$ cat src/rtl/mem_port_arbiter.sv
// mem_port_arbiter: shares one RAM port between a core and a loader, with core priority and loader starvation relief.
module mem_port_arbiter #(
  parameter int ADDR_W       = 16,
  parameter int DATA_W       = 16,
  parameter int STARVE_LIMIT = 8
) (
  input  logic              clk,
  input  logic              reset_n,
  input  logic              core_req,
  input  logic              core_we,
  input  logic [ADDR_W-1:0] core_addr,
  input  logic [DATA_W-1:0] core_wdata,
  output logic              core_gnt,
  output logic              core_rvalid,
  input  logic              ld_req,
  input  logic              ld_we,
  input  logic [ADDR_W-1:0] ld_addr,
  input  logic [DATA_W-1:0] ld_wdata,
  output logic              ld_gnt,
  output logic              ld_rvalid,
  output logic [DATA_W-1:0] rdata,
  output logic              ram_we,
  output logic [ADDR_W-1:0] ram_addr,
  output logic [DATA_W-1:0] ram_din,
  input  logic [DATA_W-1:0] ram_dout
);
  logic [7:0] r_starve_cnt;
  logic       r_rd_core;
  logic       r_rd_ld;
  logic       w_force;
  assign w_force     = ld_req && (r_starve_cnt == 8'(STARVE_LIMIT));
  // Grants are gated by reset_n so nothing reaches the RAM while reset is held.
  assign core_gnt    = reset_n && core_req && !w_force;
  assign ld_gnt      = reset_n && ld_req && (w_force || !core_req);
  assign ram_we      = (core_gnt && core_we) || (ld_gnt && ld_we);
  assign ram_addr    = core_gnt ? core_addr : ld_gnt ? ld_addr : '0;
  assign ram_din     = core_gnt ? core_wdata : ld_gnt ? ld_wdata : '0;
  assign core_rvalid = r_rd_core;
  assign ld_rvalid   = r_rd_ld;
  assign rdata       = ram_dout;
  always_ff @(posedge clk or negedge reset_n) begin
    if (!reset_n) begin
      r_starve_cnt <= '0;
      r_rd_core    <= 1'b0;
      r_rd_ld      <= 1'b0;
    end else begin
      r_rd_core    <= core_gnt && !core_we;
      r_rd_ld      <= ld_gnt && !ld_we;
      r_starve_cnt <= (!ld_req || ld_gnt) ? '0 :
                      (r_starve_cnt == 8'(STARVE_LIMIT)) ? r_starve_cnt : r_starve_cnt + 8'd1;
    end
  end
endmodule

$ cat config.mk
export PLATFORM = asap7
export DESIGN_NAME = mem_port_arbiter
export DESIGN_NICKNAME = d
export VERILOG_FILES = /design/src/rtl/mem_port_arbiter.sv
export SDC_FILE = /design/constraint.sdc
export NUM_CORES = 1
export LEC_CHECK = 0
export BUFFER_PORTS_ARGS = -buffer_cell BUFx2_ASAP7_75t_R
export CORE_MARGIN = 1
export CORE_UTILIZATION = 37
export CORNER = TC
export CTS_BUF_LIST = BUFx16f_ASAP7_75t_R
export CTS_CLUSTER_DIAMETER = 10
export DETAILED_ROUTE_END_ITERATION = 12
export PLACE_DENSITY = 0.87
export SKIP_CTS_REPAIR_TIMING = 1
export SLEW_MARGIN = 20
export SYNTH_ARGS = -nofsm -noshare
export SYNTH_HDL_FRONTEND = slang
export SYNTH_SLANG_ARGS = --single-unit
export TNS_END_PERCENT = 10
$ cat constraint.sdc
# times in ps, capacitances in fF
create_clock -name clk -period 530 [get_ports clk]
set_clock_uncertainty 5 [all_clocks]
set_input_delay 79.5 -clock clk [delete_from_list [all_inputs] [get_ports clk]]
set_output_delay 79.5 -clock clk [all_outputs]
set_load 1 [all_outputs]
### Yosys cells after proc, flatten, opt, wreduce, memory -nomap -nowiden

Cells that the tools add are included.

* register bits: 10
* input port bits: 86
* output and inout port bits: 53
* logic and storage cells: 29

* $add $sub $neg: 1
* equal/unequal tests: 2
* muxes and demuxes: 6
* reductions and logical operators: 17

Operator list (count)
* $mux 16: 4
* $mux 8: 2
* $logic_and 1x1->1: 9
* $add 8x1->8 const B: 1
* $eq 8x4->1 const B: 1
* $logic_not 1->1: 5
* $logic_or 1x1->1: 3
* $ne 2x2->1 const B: 1

### Longest topological paths before layout

Gate-level depths: netlist of run 1.

* word-level depth: 6
* gate-level depth with buffers: 7
* mapped depth without buffers: 4

### Worst setup path before layout of run 1

No wires, ideal clock.

* path type: input -> output
* start: input port ld_req
* end: output port ram_din[12]
* data arrival time: 247.3 ps
* data required time: 445.5 ps
* path slack: 198.2 ps
* stages on the path: 7
* buffers on the path: 3
* cell sequence: BUFx6f AND2x2 AND4x2 OA211x2 BUFx6f BUFx12f AO32x2

* cells in the longest elaborated chain, start to end: 5
* elaborated cells on any way between the ends: 8
* classes of those cells: mux (2); reduce/logical (6)

Ends and longest elaborated chain
* start, declared: line 15 `input logic ld_req,`
* $logic_and 1x1->1: line 31 `assign w_force = ld_req && (r_starve_cnt == 8'(STARVE_LIMIT));`
* $logic_or 1x1->1: line 34 `assign ld_gnt = reset_n && ld_req && (w_force || !core_req);`
* $logic_and 1x1->1 *: line 34
* net ld_gnt: line 19 `output logic ld_gnt,`
* $mux 16 * (2 in a row): line 37 `assign ram_din = core_gnt ? core_wdata : ld_gnt ? ld_wdata : '0;`
* end, declared: line 24 `output logic [DATA_W-1:0] ram_din,`

The timed path passes the listed nets; every way through them passes the cells marked *.

### Worst setup path after layout of run 1

* start: register r_starve_cnt[0]
* end: output port ram_din[12]

* cells in the longest elaborated chain, start to end: 6
* elaborated cells on any way between the ends: 8
* classes of those cells: eq/ne (1); mux (2); reduce/logical (5)

Ends and longest elaborated chain
* start, declared: line 27 `logic [7:0] r_starve_cnt;`
* start signal, assigned: line 49 `r_starve_cnt <= (!ld_req || ld_gnt) ? '0 :`
* $eq 8x4->1 *: line 31
* $logic_and 1x1->1 *: line 31
* $logic_or 1x1->1: line 34
* $logic_and 1x1->1: line 34
* $mux 16: line 37
* $mux 16 *: line 37

Every way passes the cells marked *; elsewhere a longest branch is shown, timed or not.

==> results.yml, run 1 <==
worst_setup_path:
  worstRegToRegCells: 4
  start_kind: "register"
  critical_path_class: "reg2out"
  r2r_setup_slack_ps: 234
  slowest_stage: "NAND3x1"
  crit_top_cell: "AND2x2"
  cp.required_ps: 446
  cp.arrival_ps: 333
  critical_path.reg2reg.startpoint: "r_starve_cnt[0]$_DFFE_PN0P_"
  end_kind: "primary output"
  cp_max_fo: 36
  cpPeakStageDelay_ps: 87
  reg2reg_to: "core_rvalid$_DFF_PN0_"
  path_cells: "AND2x2, AND2x2, NAND3x1, AO32x2, BUFx2"
sta:
  rsz0062_at_grt: "false"
  fin_crit_ps: 417.3
  fmax_mhz: 2396
  finalHoldViolations: 0
  slew_viol_final: 0
  finalSetupViolCount: 0
  relSlewSlack: 0.3752
  period_share: 0.7874
  setup_tns_ps: 0
  worstMarginPinSlew_ps: 199.9
  setup_ws_ps: 112.7
synth:
  synth_top_flop_cell: "DFFASRHQNx1"
  synth_area_leaders: "DFFASRHQNx1 (28%), AO32x1 (26%), BUFx2 (12%)"
  synthDistinctLibCells: 21
  yosysTopAreaCell: "DFFASRHQNx1"
  ys_warn_count: 1
  yosysSeqAreaShare: 0.2754
  netlist_area_um2: 13.76
  synth_seq_cells: 10
  synth.top_cell.area_share: 0.2754
  synth.avg_cell_area_um2: 0.1251
  ys_async_sr_fraction: 1.000
  synthCells: 110
floorplanning:
  die_y_um: 8.099
  io-pin-count: 139
  rows: 22
  core_area_um2: 35.93
  start_util: 0.3831
  dieArea_um2: 65.59
  die_x_um: 8.099
finish:
  stdcell_area_um2: 21.68
  antenna_cells: 0
  final_cells: 245
  syn_to_final_growth_pct: 57.52
  drive_gt1_frac: 0.6169
  fillers: 197
  final_nets: 289
clock_network:
  cts_root_buf: "BUFx16f"
  cts_sinks: 10
  htreeDepth: 1
  path_clk_slew_ps: 8
  insertion_delay_ps: 35
  cts_buffers: 3
  cts_buffer_depth: 2
  cts_tree: "built"
drt:
  routed_wl_um: 504
  drt_iter0_markers: 13
  final_antenna_net_count: 0
  num_vias: 1676
  avgViaCountPerCell: 6.841
  drc: 0
  wl_per_cell_um: 2.057
  drtPass1Iterations: 3
grt:
  grt_pass1_vias: 1482
  use_m4: 0.05181
  gr-total-overflow: 0
  m2_usage: 0.1944
  grt_max_degree: 37
  track_usage: 0.08919
  grt_pass1_wl_um: 752
  use_m3: 0.1544
  top_usage_layer: "M2"
placed_design:
  hpwlAfterDp_um: 403.2
  gp_congestion: 0.6012
  dp_slack_ps: 131.1
  dp.cells: 242
  dpl_cell_area_um2: 20.72
  io_buffers: 106
power_and_ir_drop:
  ir_drop_v: 0.001606
  p_leak_nw: 17.66
  powerDensity_nw_per_um2: 4096
run:
  maxCapViolations: 0
min_path:
  worstHoldPathType: "in2async"
outcome:
  outcome: "finished clean"
registers in the layout, summed over array words and instances (netlist names):
register      cells
ld_rvalid         1
core_rvalid       1
r_starve_cnt      8
Yosys cell counts, types with 3 or more instances:
library cell  count
BUFx2            22
NAND2x1           4
DFFASRHQNx1      10
AND3x1            3
AND4x1            6
INVx1             7
AND2x2            6
AO32x1           31
BUFx6f            4
power breakdown:
group | internal (W) | switching (W)
Combinational | 0.0000150 | 0.00000965
Clock | 0.0000390 | 0.0000106
Sequential | 0.0000138 | 0.000000738
cell families after synthesis:
logic type | Yosys count | share of synthesized area
and+or+nand+nor | 26 | 0.1822
DFF | 10 | 0.2754
AOI/OAI and AO/OA | 37 | 0.3157
buffers and inverters | 34 | 0.2002
other | 1 | 0.003178
xor gates and xnor gates | 2 | 0.02331
area by class of cell:
| cell class | instances | area (um2) | area share |
|---|---|---|---|
| flip-flops and latches | 10 | 3.791 | 0.1748 |
| tie cells | 10 | 0.4374 | 0.02017 |
| inverters | 7 | 0.3062 | 0.01412 |
| well taps | 44 | 1.283 | 0.05918 |
| repair buffers | 106 | 7.727 | 0.3564 |
| multi-input cells | 65 | 7.173 | 0.3309 |
| clock buffers | 3 | 0.9623 | 0.04438 |
metrics by stage:
stage / util / total power [W] / hold slack, ps
CTS: 0.6035 / 0.00008922 / 45.25
finish: 0.6035 / 0.00008881 / 44.77
detailed placement: 0.5767 / 0.00003939 / 70.71
global placement: 0.5767 / 0.00003921 / 70.27
global route: 0.6035 / 0.00009159 / 44.97
floorplan: - / 0.00002814 / 53.34
worst max-delay path by stage:
stage                                            from  slack [ps]           to
after detailed placement                       ld_req         131  ram_din[12]
after floorplan                                ld_req         198  ram_din[12]
after CTS                 r_starve_cnt[0]$_DFFE_PN0P_         116  ram_din[12]
final                     r_starve_cnt[0]$_DFFE_PN0P_         113  ram_din[12]
after global routing      r_starve_cnt[0]$_DFFE_PN0P_         105  ram_din[12]
after global placement                         ld_req         131  ram_din[12]
critical path: cells and delay by family (launching register included):
family                 cells  cell delay, ps
DFF                        1              76
AOI/OAI and AO/OA          1              54
and+or+nand+nor            3             145
buffers and inverters      1              20
metal layers:
| layer | wire (um) | up-vias |
|---|---|---|
| M1 | - | 596 |
| M5 | 44 | 10 |
| M2 | 162 | 803 |
| M7 | 0 | - |
| M6 | 3 | 0 |
| M4 | 98 | 61 |
| M3 | 195 | 206 |
placed cells by master, fill, tap and decap left out, drive strengths merged:
cell type	count
AND4	7
BUF	109
OR4	2
AND2	6
OR2	1
OA211	2
TIEHI	10
XOR2	2
NAND2	4
AO32	33
INV	7
DFFASRHQN	10
OR3	2
NAND3	1
AND3	3
OAI21	2
(Power assumes the default switching activity.)
==> inputs of run 2 (changes only) <==
Settings changed: ABC_AREA set to 1, CORE_UTILIZATION 37 to 40, PLACE_DENSITY 0.87 to 0.79.
Clock period 530 ps to 358 ps, I/O delays scaled along.
==> results.yml, run 2 <==
clock_network:
  cts_buffer_depth: 2
  cts_tree: "built"
  path_clk_slew_ps: 8
  insertion_delay_ps: 35
  htreeDepth: 1
  cts_buffers: 3
  cts_root_buf: "BUFx16f"
  cts_sinks: 10
synth:
  synth_seq_cells: 10
  synth.avg_cell_area_um2: 0.1294
  synth.top_cell.area_share: 0.4344
  synth_area_leaders: "NAND3x1 (43%), DFFASRHQNx1 (15%), NAND2x1 (14%)"
  synth-adder-area-share: 0
  synth_top_flop_cell: "DFFASRHQNx1"
  ys_async_sr_fraction: 1.000
  yosysTopAreaCell: "NAND3x1"
  synth_comb_area_leader: "simple AND/OR/NAND/NOR gates"
  yosysSeqAreaShare: 0.1510
  synth_compound_area_frac: 0.02962
  yosysMostFrequentCell: "NAND3x1"
  synthCells: 194
  synthDistinctLibCells: 23
  ys_warn_count: 1
  yosys.area_share.xor_xnor: 0.02555
  netlist_area_um2: 25.11
  synth_common_cells: "NAND3x1 (68), NAND2x1 (40), BUFx2 (19)"
  synthSimpleGateAreaFrac: 0.6585
finish:
  largest_register_ffs: 8
  antenna_cells: 0
  final_cells: 347
  layout_commonest_cell: "BUFx2"
  top_register: "r_starve_cnt"
  mostFrequentLayoutCells: "BUFx2 (106), NAND3x1 (67), NAND2x1 (40), NOR2x1 (12)"
  stdcell_area_um2: 34.19
  final_nets: 377
  final_util: 0.5539
  fillers: 330
  drive_gt1_frac: 0.4498
  syn_to_final_growth_pct: 36.18
worst_setup_path:
  cp.required_ps: 299
  cp_max_fo: 24
  crit_top_cell: "NAND2x1"
  cp.arrival_ps: 287
  end_kind: "primary output"
  critical_path_class: "reg2out"
  start_kind: "register"
  path_cells: "NAND2x1, NOR3x1, AOI21x1, BUFx6f, NAND3x1, NAND2x1, BUFx2"
  slowest_stage: "DFFASRHQNx1"
  cpPeakStageDelay_ps: 73
power_and_ir_drop:
  switching_power_w: 0.00005043
  powerDensity_nw_per_um2: 4550
  p_seq_frac: 0.138
  combPwrFrac: 0.389
  p_int_w: 0.0001051
  switching_share: 0.3242
  p_leak_nw: 25.56
  p_clk_frac: 0.473
  ir_drop_v: 0.002050
sta:
  slew_viol_final: 0
  worstMarginPinSlew_ps: 130.3
  fin_crit_ps: 345.6
  rsz0062_at_grt: "false"
  setup_ws_ps: 12.40
  holdWs_ps: 31.33
  finalHoldViolations: 0
  period_share: 0.9654
  finalSetupViolCount: 0
  fmax_mhz: 2893
  relSlewSlack: 0.5927
grt:
  track_usage: 0.07021
  grt_pass1_wl_um: 901
  grt_pass1_vias: 2014
  grt_max_degree: 36
  gr-total-overflow: 0
placed_design:
  gp_congestion: 0.4972
  dp.cells: 342
  hpwlAfterDp_um: 470.2
  dp_slack_ps: 37.76
  io_buffers: 106
  dpl_cell_area_um2: 32.86
drt:
  routed_wl_um: 572
  final_antenna_net_count: 0
  drc: 0
  num_vias: 2001
  avgViaCountPerCell: 5.767
  route.m4.wl_um: 82
  drt-m2-wl_um: 195
  m3WireLength_um: 231
  wl_per_cell_um: 1.648
  drtPass1Iterations: 3
  drt_iter0_markers: 50
outcome:
  outcome: "finished clean"
floorplanning:
  start_util: 0.4067
  dieArea_um2: 98.45
  die_y_um: 9.922
  core_area_um2: 61.73
  rows: 29
  io-pin-count: 139
  die_x_um: 9.922
run:
  maxCapViolations: 0
min_path:
  worstHoldPathType: "in2reg"
run 2: final timing paths:
path | startpoint | end | slack [ps] | cells after the start
hold reg to reg | r_starve_cnt[7]$_DFFE_PN0P_ | r_starve_cnt[7]$_DFFE_PN0P_ | 80 | 2
max in group asynchronous | reset_n | core_rvalid$_DFF_PN0_ | 265 | 2
setup / recovery | r_starve_cnt[1]$_DFFE_PN0P_ | ram_addr[13] | 12 | 7
min in group asynchronous | reset_n | r_starve_cnt[4]$_DFFE_PN0P_ | 52 | 2
setup reg to reg | r_starve_cnt[1]$_DFFE_PN0P_ | r_starve_cnt[7]$_DFFE_PN0P_ | 74 | 6
hold / removal | core_we | core_rvalid$_DFF_PN0_ | 31 | 2
run 2: routing by layer:
layer | track usage | up-vias | part of all wire
M1 | - | 798 | -
M7 | 0 | - | 0
M4 | 0.03143 | 80 | 0.14
M2 | 0.1526 | 973 | 0.34
M3 | 0.1162 | 140 | 0.40
M6 | 0.003307 | 0 | 0.0017
M5 | 0.04702 | 10 | 0.11
run 2: power by group through the flow:
stage	logic [W]	registers [W]	clock network (W)
global route	0.0000634	0.0000215	0.0000761
finish	0.0000605	0.0000214	0.0000736
CTS	0.0000601	0.0000215	0.0000746
floorplan	0.0000382	0.0000217	0
global placement	0.0000594	0.0000218	0
detailed placement	0.0000599	0.0000218	0
run 2: stage by stage:
stage | power [W] | TNS [ps]
finish | 0.0001556 | 0
global route | 0.0001610 | 0
CTS | 0.0001562 | -3.492
detailed placement | 0.00008175 | 0
global placement | 0.00008115 | 0
floorplan | 0.00005990 | 0
run 2: cells by family (layout without fill, tap and decap cells):
kind of cell,after synthesis,count (layout)
AO/OA/AOI/OAI,7,7
XOR/XNOR,4,4
buffers and inverters,42,128
flip-flops,10,10
other,1,10
AND/OR/NAND/NOR,130,130
run 2: area by class of cell:
type | instances | area, um2 | share of cell area
Clock buffer | 3 | 0.9623 | 0.02814
Inverter | 10 | 0.4520 | 0.01322
Multi-Input combinational cell | 141 | 18.05 | 0.5279
Sequential cell | 10 | 3.791 | 0.1109
Tap cell | 58 | 1.691 | 0.04947
Tie cell | 10 | 0.4374 | 0.01279
Timing Repair Buffer | 115 | 8.806 | 0.2576
run 2: critical path, delay by kind of cell (launching register included):
kind,cells,cell delay (ps)
compound gates,1,20
buf+inv,2,59
flops,1,73
simple gates,4,90
==> inputs of run 3 (changes only) <==
Settings changed: CELL_PAD_IN_SITES_DETAIL_PLACEMENT set to 1, CELL_PAD_IN_SITES_GLOBAL_PLACEMENT set to 2, CORE_UTILIZATION 40 to 22, PLACE_DENSITY 0.79 to 0.78, REMOVE_ABC_BUFFERS set to 1.
==> results.yml, run 3 (synthesis gave the netlist of run 2 again) <==
power_and_ir_drop:
  p_leak_nw: 25.95
  powerDensity_nw_per_um2: 4520
  ir_drop_v: 0.003018
  p_total_w: 0.0001584
finish:
  antenna_cells: 0
  fillers: 636
  mostFrequentLayoutCells: "BUFx2 (106), NAND3x1 (66), NAND2x1 (40), NOR2x1 (12)"
  stdcell_area_um2: 35.05
  final_nets: 378
  final_cells: 369
  drive_gt1_frac: 0.4570
  layout_commonest_cell: "BUFx2"
  largest_register_ffs: 8
  syn_to_final_growth_pct: 39.60
  top_register: "r_starve_cnt"
worst_setup_path:
  cp.required_ps: 299
  r2r_setup_slack_ps: 68
  path_cells: "NAND2x2, NOR2x1, NAND2x1, OAI21x1, BUFx12, NAND3x1, NAND2x1, BUFx2"
  cp.arrival_ps: 294
  cpPeakStageDelay_ps: 70
  worstRegToRegCells: 6
  cp_max_fo: 35
  critical_path_class: "reg2out"
  end_kind: "primary output"
  reg2reg_to: "r_starve_cnt[7]$_DFFE_PN0P_"
  critical_path.reg2reg.startpoint: "r_starve_cnt[1]$_DFFE_PN0P_"
  start_kind: "register"
  slowest_stage: "DFFASRHQNx1"
  crit_top_cell: "NAND2x1"
clock_network:
  cts_tree: "built"
  cts_root_buf: "BUFx16f"
  cts_sinks: 10
  htreeDepth: 1
  insertion_delay_ps: 35
  path_clk_slew_ps: 8
  cts_buffers: 3
  cts_buffer_depth: 2
grt:
  grt_pass1_wl_um: 1076
  track_usage: 0.05184
  gr-total-overflow: 0
  grt_pass1_vias: 2164
  grt_max_degree: 36
min_path:
  min_to: "core_rvalid$_DFF_PN0_"
  whs_path_depth: 2
  hp-start: "core_we"
  worstHoldPathType: "in2reg"
floorplanning:
  dieArea_um2: 160.8
  start_util: 0.2241
  io-pin-count: 139
  die_x_um: 12.68
  die_y_um: 12.68
  core_area_um2: 112.0
  rows: 39
drt:
  m3WireLength_um: 312
  routed_wl_um: 712
  final_antenna_net_count: 0
  drt_iter0_markers: 11
  avgViaCountPerCell: 5.482
  num_vias: 2023
  wl_per_cell_um: 1.930
  drc: 0
  drt-m2-wl_um: 233
  drtPass1Iterations: 3
  route.m4.wl_um: 79
sta:
  worstMarginPinSlew_ps: 119.0
  fin_crit_ps: 352.9
  fmax_mhz: 2834
  slew_viol_final: 0
  finalHoldViolations: 0
  period_share: 0.9857
  relSlewSlack: 0.6280
  holdWs_ps: 30.74
  finalSetupViolCount: 0
placed_design:
  dp.cells: 361
  gp_congestion: 0.5319
  hpwlAfterDp_um: 586.6
  dpl_cell_area_um2: 33.30
  io_buffers: 106
run:
  maxCapViolations: 0
outcome:
  outcome: "finished clean"
-- run 3: final cells by class --
| class | count | area (um2) | share of cell area |
|---|---|---|---|
| clock buffer | 3 | 0.9623 | 0.02745 |
| clock inverter | 1 | 0.05832 | 0.001664 |
| inverter | 10 | 0.4520 | 0.01290 |
| multi-input combinational | 141 | 18.18 | 0.5187 |
| sequential | 10 | 3.791 | 0.1082 |
| tap | 78 | 2.274 | 0.06489 |
| tie | 10 | 0.4374 | 0.01248 |
| timing repair buffer | 116 | 8.894 | 0.2537 |
-- run 3: power breakdown --
group | internal (W) | switching (W) | total, W | leakage, nW
sequential | 0.0000204 | 0.00000103 | 0.0000214 | 1.45
clock | 0.0000585 | 0.0000172 | 0.0000757 | 1.59
combinational | 0.0000268 | 0.0000345 | 0.0000613 | 22.9
total | 0.000106 | 0.0000527 | 0.000158 | 25.9
-- run 3: worst max-delay path by stage --
stage | cells past startpoint | start | slack, ps | to
floorplan | 5 | r_starve_cnt[0]$_DFFE_PN0P_ | -91 | r_starve_cnt[7]$_DFFE_PN0P_
global placement | 8 | r_starve_cnt[4]$_DFFE_PN0P_ | 37 | ram_addr[12]
detailed placement | 8 | r_starve_cnt[4]$_DFFE_PN0P_ | 34 | ram_din[2]
CTS | 8 | r_starve_cnt[4]$_DFFE_PN0P_ | -4 | ram_din[2]
global route | 8 | r_starve_cnt[6]$_DFFE_PN0P_ | -5 | ram_addr[5]
finish | 8 | r_starve_cnt[5]$_DFFE_PN0P_ | 5 | ram_addr[2]
-- run 3: metal layers --
layer	vias to the layer above	track usage
M7	-	0
M6	2	0.01044
M5	18	0.02991
M4	89	0.02994
M3	120	0.09754
M2	993	0.09286
M1	801	-
-- run 3: metrics by stage --
stage | util | TNS, ps | setup slack, ps
final | 0.3129 | 0 | 5.113
after detailed placement | 0.2973 | 0 | 33.87
after CTS | 0.3064 | -52.73 | -3.652
after global placement | 0.2973 | 0 | 37.34
after floorplan | - | -2701 | -91.34
after global routing | 0.3129 | -59.03 | -5.386
-- run 3: critical path: cells and delay by family (launching register included) --
family	cells	cell delay, ps
buffers and inverters	2	59
AO/OA/AOI/OAI	1	14
flip-flops	1	70
AND/OR/NAND/NOR	5	98
